`config.mk`:
```
export PLATFORM = asap7
export DESIGN_NAME = pipe_hazard_sched_flat
export DESIGN_NICKNAME = d
export VERILOG_FILES = /design/src/rtl/pipe_hazard_sched_pkg.sv /design/src/rtl/pipe_hazard_sched_if.sv /design/src/rtl/pipe_hazard_sched_md_busy_timer.sv /design/src/rtl/pipe_hazard_sched.sv /design/src/flat_wrapper.sv
export SDC_FILE = /design/constraint.sdc
export NUM_CORES = 1
export LEC_CHECK = 0
export BUFFER_PORTS_ARGS = -buffer_cell BUFx2_ASAP7_75t_R
export CAP_MARGIN = 20
export CORE_ASPECT_RATIO = 0.5
export CORE_MARGIN = 1
export CORE_UTILIZATION = 57
export CORNER = TC
export DETAILED_ROUTE_END_ITERATION = 7
export GPL_TIMING_DRIVEN = 0
export PLACE_DENSITY = 0.83
export SYNTH_ARGS = -nofsm -noshare
export SYNTH_HDL_FRONTEND = slang
export SYNTH_HIERARCHICAL = 1
export SYNTH_MINIMUM_KEEP_SIZE = 0
export SYNTH_SLANG_ARGS = --single-unit
```
`constraint.sdc`:
```
# times in ps, capacitances in fF
create_clock -name clk -period 825 [get_ports clk]
set_input_delay 41.25 -clock clk [delete_from_list [all_inputs] [get_ports clk]]
set_output_delay 41.25 -clock clk [all_outputs]
set_load 10 [all_outputs]
```
`src/rtl/pipe_hazard_sched_pkg.sv`:
```
// Shared definitions for the pipeline hazard scheduler: mult/div state
// encoding and default latencies/widths.
package pipe_hazard_sched_pkg;

   typedef enum logic {
      S_IDLE    = 1'b0,
      S_MD_BUSY = 1'b1
   } md_state_t;

   localparam int MULT_CYCLES_DEF = 4;
   localparam int DIV_CYCLES_DEF  = 32;
   localparam int CNT_W_DEF       = 6;
   localparam int PERF_W_DEF      = 16;

endpackage

```
`src/rtl/pipe_hazard_sched_if.sv`:
```
// Hazard inputs from the ID/EX stages and the stall/flush/mult-div controls
// returned to the pipeline. The pipeline side is master, the scheduler slave.
interface pipe_hazard_sched_if #(
   parameter int PERF_W = 16
);
   logic              Ex_MemRead;
   logic [4:0]        Ex_Rt;
   logic [4:0]        ID_Rs;
   logic [4:0]        ID_Rt;
   logic              Ex_BranchTaken;
   logic              Ex_MulDiv;
   logic              Ex_IsDiv;
   logic              ID_HiLoUse;
   logic              PC_sleep;
   logic              IF_ID_sleep;
   logic              IF_ID_flush;
   logic              ID_Ex_flush;
   logic              MD_start;
   logic              MD_busy;
   logic              MD_done;
   logic [PERF_W-1:0] stall_cycles;

   modport master (
      output Ex_MemRead, Ex_Rt, ID_Rs, ID_Rt, Ex_BranchTaken, Ex_MulDiv, Ex_IsDiv, ID_HiLoUse,
      input  PC_sleep, IF_ID_sleep, IF_ID_flush, ID_Ex_flush, MD_start, MD_busy, MD_done,
             stall_cycles
   );

   modport slave (
      input  Ex_MemRead, Ex_Rt, ID_Rs, ID_Rt, Ex_BranchTaken, Ex_MulDiv, Ex_IsDiv, ID_HiLoUse,
      output PC_sleep, IF_ID_sleep, IF_ID_flush, ID_Ex_flush, MD_start, MD_busy, MD_done,
             stall_cycles
   );
endinterface

```
`src/rtl/pipe_hazard_sched_md_busy_timer.sv`:
```
// HI/LO occupancy timer: loads the operation latency on a start, counts down
// while busy and flags the final busy cycle as done.
module md_busy_timer
   import pipe_hazard_sched_pkg::*;
#(
   parameter int MULT_CYCLES = MULT_CYCLES_DEF,
   parameter int DIV_CYCLES  = DIV_CYCLES_DEF,
   parameter int CNT_W       = CNT_W_DEF
) (
   input  logic clk,
   input  logic rst_n,
   input  logic load,
   input  logic is_div,
   output logic busy,
   output logic done
);

   localparam logic [CNT_W-1:0] MULT_LOAD = CNT_W'(MULT_CYCLES - 1);
   localparam logic [CNT_W-1:0] DIV_LOAD  = CNT_W'(DIV_CYCLES - 1);
   localparam logic [CNT_W-1:0] CNT_ONE   = CNT_W'(1);

   md_state_t        state_reg, state_next;
   logic [CNT_W-1:0] cnt_reg, cnt_next;

   // State and counter registers; reset abandons any operation in flight.
   always_ff @(posedge clk or negedge rst_n) begin
      if (!rst_n) begin
         state_reg <= S_IDLE;
         cnt_reg   <= '0;
      end else begin
         state_reg <= state_next;
         cnt_reg   <= cnt_next;
      end
   end

   // Next state: a start is accepted only when idle, so a stray start while
   // busy is ignored.
   always_comb begin
      state_next = state_reg;
      cnt_next   = cnt_reg;
      case (state_reg)
         S_IDLE: begin
            if (load) begin
               cnt_next   = is_div ? DIV_LOAD : MULT_LOAD;
               state_next = S_MD_BUSY;
            end
         end
         S_MD_BUSY: begin
            if (cnt_reg == CNT_ONE) begin
               cnt_next   = '0;
               state_next = S_IDLE;
            end else begin
               cnt_next = cnt_reg - CNT_ONE;
            end
         end
         default: begin
            state_next = S_IDLE;
            cnt_next   = '0;
         end
      endcase
   end

   assign busy = (state_reg == S_MD_BUSY);
   assign done = busy && (cnt_reg == CNT_ONE);

endmodule

```
`src/rtl/pipe_hazard_sched.sv`:
```
// Stall/flush scheduler: merges load-use, taken-branch and HI/LO occupancy
// hazards into PC/IF_ID/ID_EX controls and counts stall cycles.
module pipe_hazard_sched
   import pipe_hazard_sched_pkg::*;
#(
   parameter int MULT_CYCLES = MULT_CYCLES_DEF,
   parameter int DIV_CYCLES  = DIV_CYCLES_DEF,
   parameter int CNT_W       = CNT_W_DEF,
   parameter int PERF_W      = PERF_W_DEF
) (
   input logic               clk,
   input logic               rst_n,
   pipe_hazard_sched_if.slave hz
);

   logic              md_start, md_busy, md_done;
   logic              loaduse, hilo, branch, stall;
   logic              pc_sleep;
   logic [PERF_W-1:0] stall_reg;

   md_busy_timer #(
      .MULT_CYCLES (MULT_CYCLES),
      .DIV_CYCLES  (DIV_CYCLES),
      .CNT_W       (CNT_W)
   ) u_timer (
      .clk    (clk),
      .rst_n  (rst_n),
      .load   (md_start),
      .is_div (hz.Ex_IsDiv),
      .busy   (md_busy),
      .done   (md_done)
   );

   // Hazard detection and priority merge. Combinational terms are gated by
   // rst_n so every output is quiet while reset is held. The done cycle does
   // not stall: HI/LO is valid when the waiting instruction reaches EX.
   always_comb begin
      md_start = rst_n && hz.Ex_MulDiv && !md_busy;
      loaduse  = hz.Ex_MemRead && (hz.Ex_Rt != 5'd0) &&
                 ((hz.Ex_Rt == hz.ID_Rs) || (hz.Ex_Rt == hz.ID_Rt));
      hilo     = hz.ID_HiLoUse && ((md_busy && !md_done) || md_start);
      branch   = rst_n && hz.Ex_BranchTaken;
      stall    = rst_n && (loaduse || hilo);
      pc_sleep = !branch && stall;
   end

   assign hz.PC_sleep    = pc_sleep;
   assign hz.IF_ID_sleep = pc_sleep;
   assign hz.IF_ID_flush = branch;
   assign hz.ID_Ex_flush = branch || stall;
   assign hz.MD_start    = md_start;
   assign hz.MD_busy     = md_busy;
   assign hz.MD_done     = md_done;
   assign hz.stall_cycles = stall_reg;

   // Saturating stall-cycle counter.
   always_ff @(posedge clk or negedge rst_n) begin
      if (!rst_n) begin
         stall_reg <= '0;
      end else if (pc_sleep && !(&stall_reg)) begin
         stall_reg <= stall_reg + PERF_W'(1);
      end
   end

endmodule

```
`src/flat_wrapper.sv`:
```
// flat-port wrapper written by rule: the top's interface ports become plain ports
module pipe_hazard_sched_flat import pipe_hazard_sched_pkg::*;
#(
   parameter int MULT_CYCLES = MULT_CYCLES_DEF,
   parameter int DIV_CYCLES  = DIV_CYCLES_DEF,
   parameter int CNT_W       = CNT_W_DEF,
   parameter int PERF_W      = PERF_W_DEF
)
  (clk, rst_n, hz_Ex_MemRead, hz_Ex_Rt, hz_ID_Rs, hz_ID_Rt, hz_Ex_BranchTaken, hz_Ex_MulDiv, hz_Ex_IsDiv, hz_ID_HiLoUse, hz_PC_sleep, hz_IF_ID_sleep, hz_IF_ID_flush, hz_ID_Ex_flush, hz_MD_start, hz_MD_busy, hz_MD_done, hz_stall_cycles);
  pipe_hazard_sched_if #(.PERF_W(PERF_W)) hz_i ();
  input logic clk;
  input logic rst_n;
  input wire logic [$bits(hz_i.Ex_MemRead)-1:0] hz_Ex_MemRead;
  input wire logic [$bits(hz_i.Ex_Rt)-1:0] hz_Ex_Rt;
  input wire logic [$bits(hz_i.ID_Rs)-1:0] hz_ID_Rs;
  input wire logic [$bits(hz_i.ID_Rt)-1:0] hz_ID_Rt;
  input wire logic [$bits(hz_i.Ex_BranchTaken)-1:0] hz_Ex_BranchTaken;
  input wire logic [$bits(hz_i.Ex_MulDiv)-1:0] hz_Ex_MulDiv;
  input wire logic [$bits(hz_i.Ex_IsDiv)-1:0] hz_Ex_IsDiv;
  input wire logic [$bits(hz_i.ID_HiLoUse)-1:0] hz_ID_HiLoUse;
  output wire logic [$bits(hz_i.PC_sleep)-1:0] hz_PC_sleep;
  output wire logic [$bits(hz_i.IF_ID_sleep)-1:0] hz_IF_ID_sleep;
  output wire logic [$bits(hz_i.IF_ID_flush)-1:0] hz_IF_ID_flush;
  output wire logic [$bits(hz_i.ID_Ex_flush)-1:0] hz_ID_Ex_flush;
  output wire logic [$bits(hz_i.MD_start)-1:0] hz_MD_start;
  output wire logic [$bits(hz_i.MD_busy)-1:0] hz_MD_busy;
  output wire logic [$bits(hz_i.MD_done)-1:0] hz_MD_done;
  output wire logic [$bits(hz_i.stall_cycles)-1:0] hz_stall_cycles;
  assign hz_i.Ex_MemRead = hz_Ex_MemRead;
  assign hz_i.Ex_Rt = hz_Ex_Rt;
  assign hz_i.ID_Rs = hz_ID_Rs;
  assign hz_i.ID_Rt = hz_ID_Rt;
  assign hz_i.Ex_BranchTaken = hz_Ex_BranchTaken;
  assign hz_i.Ex_MulDiv = hz_Ex_MulDiv;
  assign hz_i.Ex_IsDiv = hz_Ex_IsDiv;
  assign hz_i.ID_HiLoUse = hz_ID_HiLoUse;
  assign hz_PC_sleep = hz_i.PC_sleep;
  assign hz_IF_ID_sleep = hz_i.IF_ID_sleep;
  assign hz_IF_ID_flush = hz_i.IF_ID_flush;
  assign hz_ID_Ex_flush = hz_i.ID_Ex_flush;
  assign hz_MD_start = hz_i.MD_start;
  assign hz_MD_busy = hz_i.MD_busy;
  assign hz_MD_done = hz_i.MD_done;
  assign hz_stall_cycles = hz_i.stall_cycles;
  pipe_hazard_sched #(.MULT_CYCLES(MULT_CYCLES), .DIV_CYCLES(DIV_CYCLES), .CNT_W(CNT_W), .PERF_W(PERF_W)) u_core (.clk(clk), .rst_n(rst_n), .hz(hz_i));
endmodule
```
==> After elaboration in Yosys (flattened, before gate mapping) <==
Cells that the tools add are included.
{ "totals": {"reg_bits": 23, "latchBits": 0, "ramBits": 0, "mem_bits_ro": 0, "in_bits": 22, "output_inout_bits": 23, "word_cells": 38, "memories": 0} }
{ "op_classes": {"add_sub_neg": 2, "multipliers": 0, "div": 0, "n_lt_le_gt_ge": 0, "n_eq_ne": 4, "shift": 0, "mux": 7, "bitwise_logic": 1, "n_reduce_logical": 21} }
{ "ops": {"columns": ["operator", "n"], "rows": [
  ["$add 16x1->16 const B", 1],
  ["$reduce_and 16->1", 1],
  ["$mux 6", 2],
  ["$pmux 6 s2", 1],
  ["$logic_and 1x1->1", 11],
  ["$eq 5x5->1", 2],
  ["$eq 6x1->1 const B", 1],
  ["$sub 6x1->6 const B", 1],
  ["$mux 5", 1],
  ["$reduce_bool 5->1", 1],
  ["$logic_not 1->1", 4],
  ["$logic_or 1x1->1", 4],
  ["$mux 1", 2],
  ["$ne 2x2->1 const B", 1],
  ["$pmux 1 s2", 1],
  ["$not 1->1", 1]
]} }

==> Logic depth before layout (Yosys ltp) <==
Gate-level depths: netlist of run 1.
{ "depth": {"ltp_word": 10, "mapped_depth": 9, "depth_no_buf": 7} }

==> Modules after synthesis <==
The synthesis of run 1 kept the hierarchy.
{ "by_module_without_submodules": {"columns": ["mod", "n_inst", "cells_each", "area_per_inst_um2", "seq_area_each_um2"], "rows": [
  ["pipe_hazard_sched", 1, 100, 14.813, 6.065],
  ["md_busy_timer", 1, 41, 6.284, 2.654]
]} }

==> Worst setup path before layout of run 1 <==
OpenSTA, ideal clock, no wires.
{ "synth_path": {"path_kind": "reg-to-output", "start": "reg u_core.u_timer.state_reg (netlist: u_core/u_timer/busy)", "end": "out hz_PC_sleep", "arrival_time_ps": 364.9, "t_required_ps": 783.8, "slack_ps": 418.8, "stages_incl_launch_ff": 9, "path_buffers": 2, "cell_sequence": "DFFASRHQNx1 BUFx6f INVx2 INVx1 AND3x1 OAI21x1 NAND2x1 AND2x2 BUFx2"} }
{ "synth_between": {"elab_cells_between_ends": 10, "cone_classes": "reduce/logical: 10"} }
{ "synth_lines": {"columns": ["item", "line_no", "rtl"], "rows": [
  ["from (decl)", "pipe_hazard_sched_md_busy_timer.sv:22", "md_state_t state_reg, state_next;"],
  ["from (signal assigned)", "pipe_hazard_sched_md_busy_timer.sv:31", "state_reg <= state_next;"],
  ["$logic_not 1->1", "pipe_hazard_sched.sv:38", "md_start = rst_n && hz.Ex_MulDiv && !md_busy;"],
  ["$logic_and 1x1->1", "pipe_hazard_sched.sv:38", null],
  ["via hz_MD_start", "flat_wrapper.sv:25", "output wire logic [$bits(hz_i.MD_start)-1:0] hz_MD_start;"],
  ["$logic_or 1x1->1", "pipe_hazard_sched.sv:41", "hilo = hz.ID_HiLoUse && ((md_busy && !md_done) || md_start);"],
  ["$logic_and 1x1->1", "pipe_hazard_sched.sv:41", null],
  ["$logic_or 1x1->1", "pipe_hazard_sched.sv:43", "stall = rst_n && (loaduse || hilo);"],
  ["$logic_and 1x1->1", "pipe_hazard_sched.sv:43", null],
  ["$logic_and 1x1->1", "pipe_hazard_sched.sv:44", "pc_sleep = !branch && stall;"],
  ["to (decl)", "flat_wrapper.sv:21", "output wire logic [$bits(hz_i.PC_sleep)-1:0] hz_PC_sleep;"]
]} }
The timed path passes the listed nets, and every way through them passes these cells.

==> Final worst setup path of run 1 <==
{ "layout_path": {"start": "reg u_core.u_timer.state_reg (netlist: u_core/u_timer/busy)", "end": "out hz_PC_sleep"} }
{ "layout_between": {"elab_chain_cells": 8, "elab_cells_between_ends": 10, "cone_classes": "reduce/logical: 10"} }
{ "layout_lines": {"columns": ["item", "line_no", "rtl"], "rows": [
  ["$logic_and 1x1->1", "pipe_hazard_sched_md_busy_timer.sv:64", "assign done = busy && (cnt_reg == CNT_ONE);"],
  ["$logic_not 1->1", "pipe_hazard_sched.sv:41", null],
  ["$logic_and 1x1->1", "pipe_hazard_sched.sv:41", null],
  ["$logic_or 1x1->1 *", "pipe_hazard_sched.sv:41", null],
  ["$logic_and 1x1->1 *", "pipe_hazard_sched.sv:41", null],
  ["$logic_or 1x1->1 *", "pipe_hazard_sched.sv:43", null],
  ["$logic_and 1x1->1 *", "pipe_hazard_sched.sv:43", null],
  ["$logic_and 1x1->1 *", "pipe_hazard_sched.sv:44", null]
]} }
Every way passes the cells marked *; elsewhere a longest branch is shown, timed or not.

==> results.cfg, run 1 <==
[status]
status = finished, final reports clean

[cells_and_area]
area_growth_pct = 25.09
final_layout_size_suffix_gt1_share_pct = 41.43
postLayoutCellArea_um2 = 26.39
multi_input_area_um2 = 10.80
antennaDiodeCount = 0
largest_reg_flops = 16
nets = 233
register_area_um2 = 8.719
n_fill_cell = 183

[floorplanning]
die_area_um2 = 66.82
rows = 15
die_h_um = 6.302
io_pins = 45
core_area_um2 = 34.55
start_util_pct = 61.05
die_w_um = 10.60

[sta]
rsz0062_at_grt = no
maxSlewHeadroom_pct = 64.55
fmax_mhz = 2507
setup_viol = 0
skew_ps = 4.690
timing.final.crit_share_pct = 48.35
setup_tns_ps = 0
finalMaxSlewViolations = 0
worstMarginPinSlew_ps = 113.5
layout_min_cycle_time_ps = 398.9
hold_viol_final = 0

[synthesis]
synth-seq-cells = 23
ys_warn_count = 34
synth_seq_area_share_pct = 41.33
syn_avg_cell_area_um2 = 0.1496
synth_top_area_cell = DFFASRHQNx1
synth_cells = 141
synth_common_cells = DFFASRHQNx1, INVx1, AND2x2, XOR2x2
synthArstFlopShare_pct = 100.0
synthDistinctLibCells = 27
netlist_area_um2 = 21.10
synth_top_area_share_pct = 41.33
yosysMostFrequentCell = DFFASRHQNx1
synthFlopType = DFFASRHQNx1
synth_area_leaders = DFFASRHQNx1, XOR2x2, XNOR2x2

[critical_path]
crit_path_cell_trace = BUFx6f, INVx2, INVx1, AND3x1, OAI21x1, NAND2x1, AND2x2, BUFx2, BUFx2
crit_fanout = 8
critPathKind = reg -> out
crit_required_ps = 784
slowest_stage = DFFASRHQNx1
critPathLaunch = u_core/u_timer/busy
critPathCaptureType = output pin
critPathMaxStageDelay_ps = 65
cp_data_arrival_time_ps = 358
start_kind = flop
path_common_cell = BUFx2
r2r_start = u_core/hz.stall_cycles[0]

[route]
drtAntennaViolNets = 0
drt-initial-drc-count = 21
vias = 1485
drcViolationCount = 0
routedWlPerCell_um = 1.525
wl_um = 366
first_pass_iters = 3
vias_per_cell = 6.188

[placed_design]
io_buffers = 44
place_hpwl_um = 295.6
gp_congestion = 0.5175
placed_cell_area_um2 = 26.10

[flow_run]
cap_violations = 0

[clock_tree]
clock_latency_ps = 49
cts_made_buffers = 3
cts_resized = 0
cts_tree = built
cts_hold_buffers = 0
cts_setup_buffers = 0
clock_sinks = 23
clk_pin_slew_ps = 39
clockBufferDepth = 2
clock_tree.root_cell = BUFx2
htreeDepth = 1

[power_and_ir_drop]
totalPowerFinal_mw = 0.1418
powerDensity_nw_per_um2 = 5371
ir_drop_mv = 1.522
leakage_nw = 19.93

[grt]
grt_max_degree = 28
grt_pass1_wl_um = 610
overflow = 0
grt_pass1_vias = 1444
grt.total_usage_pct = 7.012

[worst_hold_path]
hp-class = in -> async
==> cells by family after synthesis <==
group                     after synthesis  share of synthesized area (%)
other                                   2                         0.4147
AOI/OAI and AO/OA                      21                          10.71
and+or+nand+nor                        46                          21.77
buffers and inverters                  25                          7.049
xor gates and xnor gates               24                          18.73
DFF                                    23                          41.33
==> critical path, delay by kind of cell, from the launching register on <==
family	cells	cell delay, ps
buffers and inverters	5	111
flip-flops	1	65
AO/OA/AOI/OAI	1	22
AND/OR/NAND/NOR	3	108
==> final timing paths <==
path	slack, ps	depth (start not counted)	end
worst max-delay path	426	9	hz_PC_sleep
worst min-delay path	1	1	u_core/hz.stall_cycles[13]
worst max register to register	462	8	u_core/hz.stall_cycles[10]
worst min register to register	61	1	u_core/hz.stall_cycles[15]
max in group asynchronous	794	1	u_core/u_timer/cnt_reg[5]
min in group clk	39	5	u_core/hz.stall_cycles[14]
==> power by group <==
| group | internal [mW] | leakage, nW | switching (mW) |
|---|---|---|---|
| clock network | 0.00496 | 0.273 | 0.00983 |
| logic | 0.0324 | 15.7 | 0.0441 |
| registers | 0.0397 | 3.98 | 0.0107 |
==> stage by stage <==
step / util [%] / setup WS [ps] / hold slack (ps) / instances
after floorplan: - / 418.8 / 20.09 / 162
after global placement: 75.53 / 468.0 / 62.43 / 236
after detailed placement: 75.53 / 463.6 / 62.54 / 236
after CTS: 76.37 / 425.4 / 3.073 / 240
after global routing: 76.37 / 410.4 / 0.7174 / 240
final: 76.37 / 426.1 / 1.396 / 240
==> routing by layer <==
metal,wire length [um],global-route usage [%],vias up
M2,132,14.83,796
M7,0,0,-
M3,170,12.52,91
M6,0,0,0
M5,17,2.859,0
M4,46,4.573,23
M1,-,-,575
==> layout make-up <==
cell class | instances | area share, %
tie | 23 | 3.812
clock buffer | 4 | 1.105
inverter | 20 | 3.370
tap | 30 | 3.315
sequential | 23 | 33.04
multi-input combinational | 91 | 40.94
timing repair buffer | 44 | 12.15
buffer | 5 | 2.265
==> cells in the final DEF, fill, tap and decap left out, drive strengths merged <==
cell / Yosys / routed
NOR2: 7 / 7
NAND2: 2 / 2
OR3: 7 / 7
OAI21: 8 / 8
INV: 20 / 20
XNOR2: 13 / 13
TIEHI: 2 / 23
XOR2: 11 / 11
AND3: 3 / 3
OA21: 4 / 4
NAND3: 1 / 1
AND5: 2 / 2
OR5: 8 / 8
AO21: 5 / 5
DFFASRHQN: 23 / 23
AND4: 2 / 2
BUF: 5 / 53
OR4: 4 / 4
AND2: 10 / 10
AOI21: 4 / 4
(Power assumes the default switching activity.)
==> inputs of run 2 (changes only) <==
--- a/config.mk
+++ b/config.mk
@@ -9,11 +9,11 @@
 export CAP_MARGIN = 20
 export CORE_ASPECT_RATIO = 0.5
 export CORE_MARGIN = 1
-export CORE_UTILIZATION = 57
+export CORE_UTILIZATION = 53
 export CORNER = TC
 export DETAILED_ROUTE_END_ITERATION = 7
 export GPL_TIMING_DRIVEN = 0
-export PLACE_DENSITY = 0.83
+export PLACE_DENSITY = 0.78
 export SYNTH_ARGS = -nofsm -noshare
 export SYNTH_HDL_FRONTEND = slang
 export SYNTH_HIERARCHICAL = 1
==> constraint.sdc (replaced) <==
# times in ps, capacitances in fF
create_clock -name clk -period 400 [get_ports clk]
set_input_delay 20 -clock clk [delete_from_list [all_inputs] [get_ports clk]]
set_output_delay 20 -clock clk [all_outputs]
set_load 10 [all_outputs]
==> results.cfg, run 2 (same netlist as run 1, synthesis figures left out) <==
[cells_and_area]
antennaDiodeCount = 0
final_layout_size_suffix_gt1_share_pct = 41.98
largest_reg_flops = 16
nets = 235
postLayoutCellArea_um2 = 26.73
final_cell_mix = BUFx2, DFFASRHQNx1, TIEHIx1, INVx1
fin_cells = 244
area_growth_pct = 26.68
final_common_cell = BUFx2

[route]
wl_um = 375
drt-initial-drc-count = 35
drtAntennaViolNets = 0
first_pass_iters = 3
vias = 1491
routedWlPerCell_um = 1.537
vias_per_cell = 6.111
drcViolationCount = 0

[floorplanning]
start_util_pct = 55.14
die_w_um = 10.92
die_area_um2 = 70.57
core_area_um2 = 38.26
io_pins = 45
rows = 16
die_h_um = 6.461

[clock_tree]
clock_tree.root_cell = BUFx2
clock_sinks = 23
cts_tree = built
htreeDepth = 1
clk_pin_slew_ps = 43
clock_latency_ps = 51
clockBufferDepth = 2
cts_made_buffers = 3

[grt]
grt.total_usage_pct = 7.273
grt_pass1_vias = 1522
grt_util_m2_pct = 13.86
use_m4_pct = 3.350
grt_pass1_wl_um = 661
grt_max_degree = 24
gr-usage-m3_pct = 15.38
overflow = 0
grt-busiest-layer = M3

[power_and_ir_drop]
p_switching_mw = 0.1338
clkPwrFrac_pct = 13.2
pwr-share-comb_pct = 52.2
switching_share_pct = 44.45
ir_drop_mv = 3.964
intPower_mw = 0.1672
powerDensity_nw_per_um2 = 11270
leakage_nw = 20.30
p_seq_share_pct = 34.5

[sta]
worst_hold_slack_ps = 14.38
maxSlewHeadroom_pct = 66.06
worstMarginPinSlew_ps = 108.6
hold_viol_final = 0
fmax_mhz = 2632
setup_tns_ps = 0
layout_min_cycle_time_ps = 380.0
setup_viol = 0
skew_ps = 6.053
timing.final.crit_share_pct = 95.00
rsz0062_at_grt = no
finalMaxSlewViolations = 0

[placed_design]
gp_congestion = 0.5130
io_buffers = 44
place_inst = 238
placed_cell_area_um2 = 26.16
place_hpwl_um = 300.3

[critical_path]
path_common_cell = BUFx2
slowest_stage = DFFASRHQNx1
start_kind = flop
critPathMaxStageDelay_ps = 66
critPathKind = reg -> out
crit_fanout = 8
crit_buf_inv = 5
crit_path_cell_trace = BUFx6f, INVx2, INVx1, AND3x1, OAI21x1, NAND2x1, AND2x2, BUFx2, BUFx2
crit_required_ps = 380
critPathCaptureType = output pin
cp_data_arrival_time_ps = 360
cpLargestDelayFamily = buffers and inverters

[flow_run]
cap_violations = 0

[worst_hold_path]
hp-class = in -> reg

[status]
status = finished, final reports clean
-- run 2: cell types whose count changed in the layout (fill, tap and decap cells not counted), sizes merged --
cell | before | now
BUF | 53 | 55
-- run 2: worst reg2reg max path, delay by kind of cell (launching register included) --
kind	cells	stage delay, ps
buffers and inverters	2	53
flip-flops	1	88
AO/OA/AOI/OAI	2	41
XOR/XNOR	1	24
AND/OR/NAND/NOR	3	143
-- run 2: per-stage QoR --
stage               setup slack [ps]  utilization, %  power [mW]
CTS                            20.13           69.86      0.3025
detailed placement             38.46           68.37      0.2639
floorplan                      14.22               -      0.2371
global placement               41.83           68.37      0.2622
global route                   4.859           69.86      0.3118
finish                         20.02           69.86      0.3011
-- run 2: path summary, 6_finish.rpt --
check / from / to / slack [ps] / depth (start not counted)
max: u_core/u_timer/busy / hz_PC_sleep / 20 / 9
min: hz_ID_HiLoUse / u_core/hz.stall_cycles[14] / 14 / 5
max reg2reg: u_core/hz.stall_cycles[1] / u_core/hz.stall_cycles[6] / 32 / 8
min reg2reg: u_core/hz.stall_cycles[15] / u_core/hz.stall_cycles[15] / 63 / 1
max in group asynchronous: rst_n / u_core/hz.stall_cycles[12] / 347 / 3
min in group asynchronous: rst_n / u_core/u_timer/cnt_reg[0] / 15 / 3
-- run 2: repair_timing --
action	in CTS	in global routing
endpoints found under the hold margin	23	0
setup buffers	0	0
endpoints found under the setup margin	0	0
hold buffers	2	0
resized for setup	0	0
-- run 2: power by group through the flow --
stage / sequential (mW) / combinational (mW) / clock (mW)
finish: 0.104 / 0.157 / 0.0398
global route: 0.106 / 0.164 / 0.0422
CTS: 0.104 / 0.158 / 0.0401
detailed placement: 0.106 / 0.158 / 0
global placement: 0.106 / 0.156 / 0
floorplan: 0.103 / 0.134 / 0
-- run 2: layout make-up --
type                    instances  area, um2
inverters                      20     0.8894
plain buffers                   5     0.5978
flip-flops and latches         23      8.719
tie cells                      23      1.006
clock buffers                   4     0.4228
fillers                       228      11.53
well taps                      32     0.9331
multi-input cells              91      10.80
repair buffers                 46      3.353
-- run 2: layer usage --
metal | up-vias | part of all wire [%] | routed length (um)
M4 | 27 | 8.3 | 31
M5 | 0 | 5.3 | 20
M6 | 0 | 0 | 0
M7 | - | 0 | 0
M3 | 85 | 50 | 189
M1 | 579 | - | -
M2 | 800 | 35 | 133
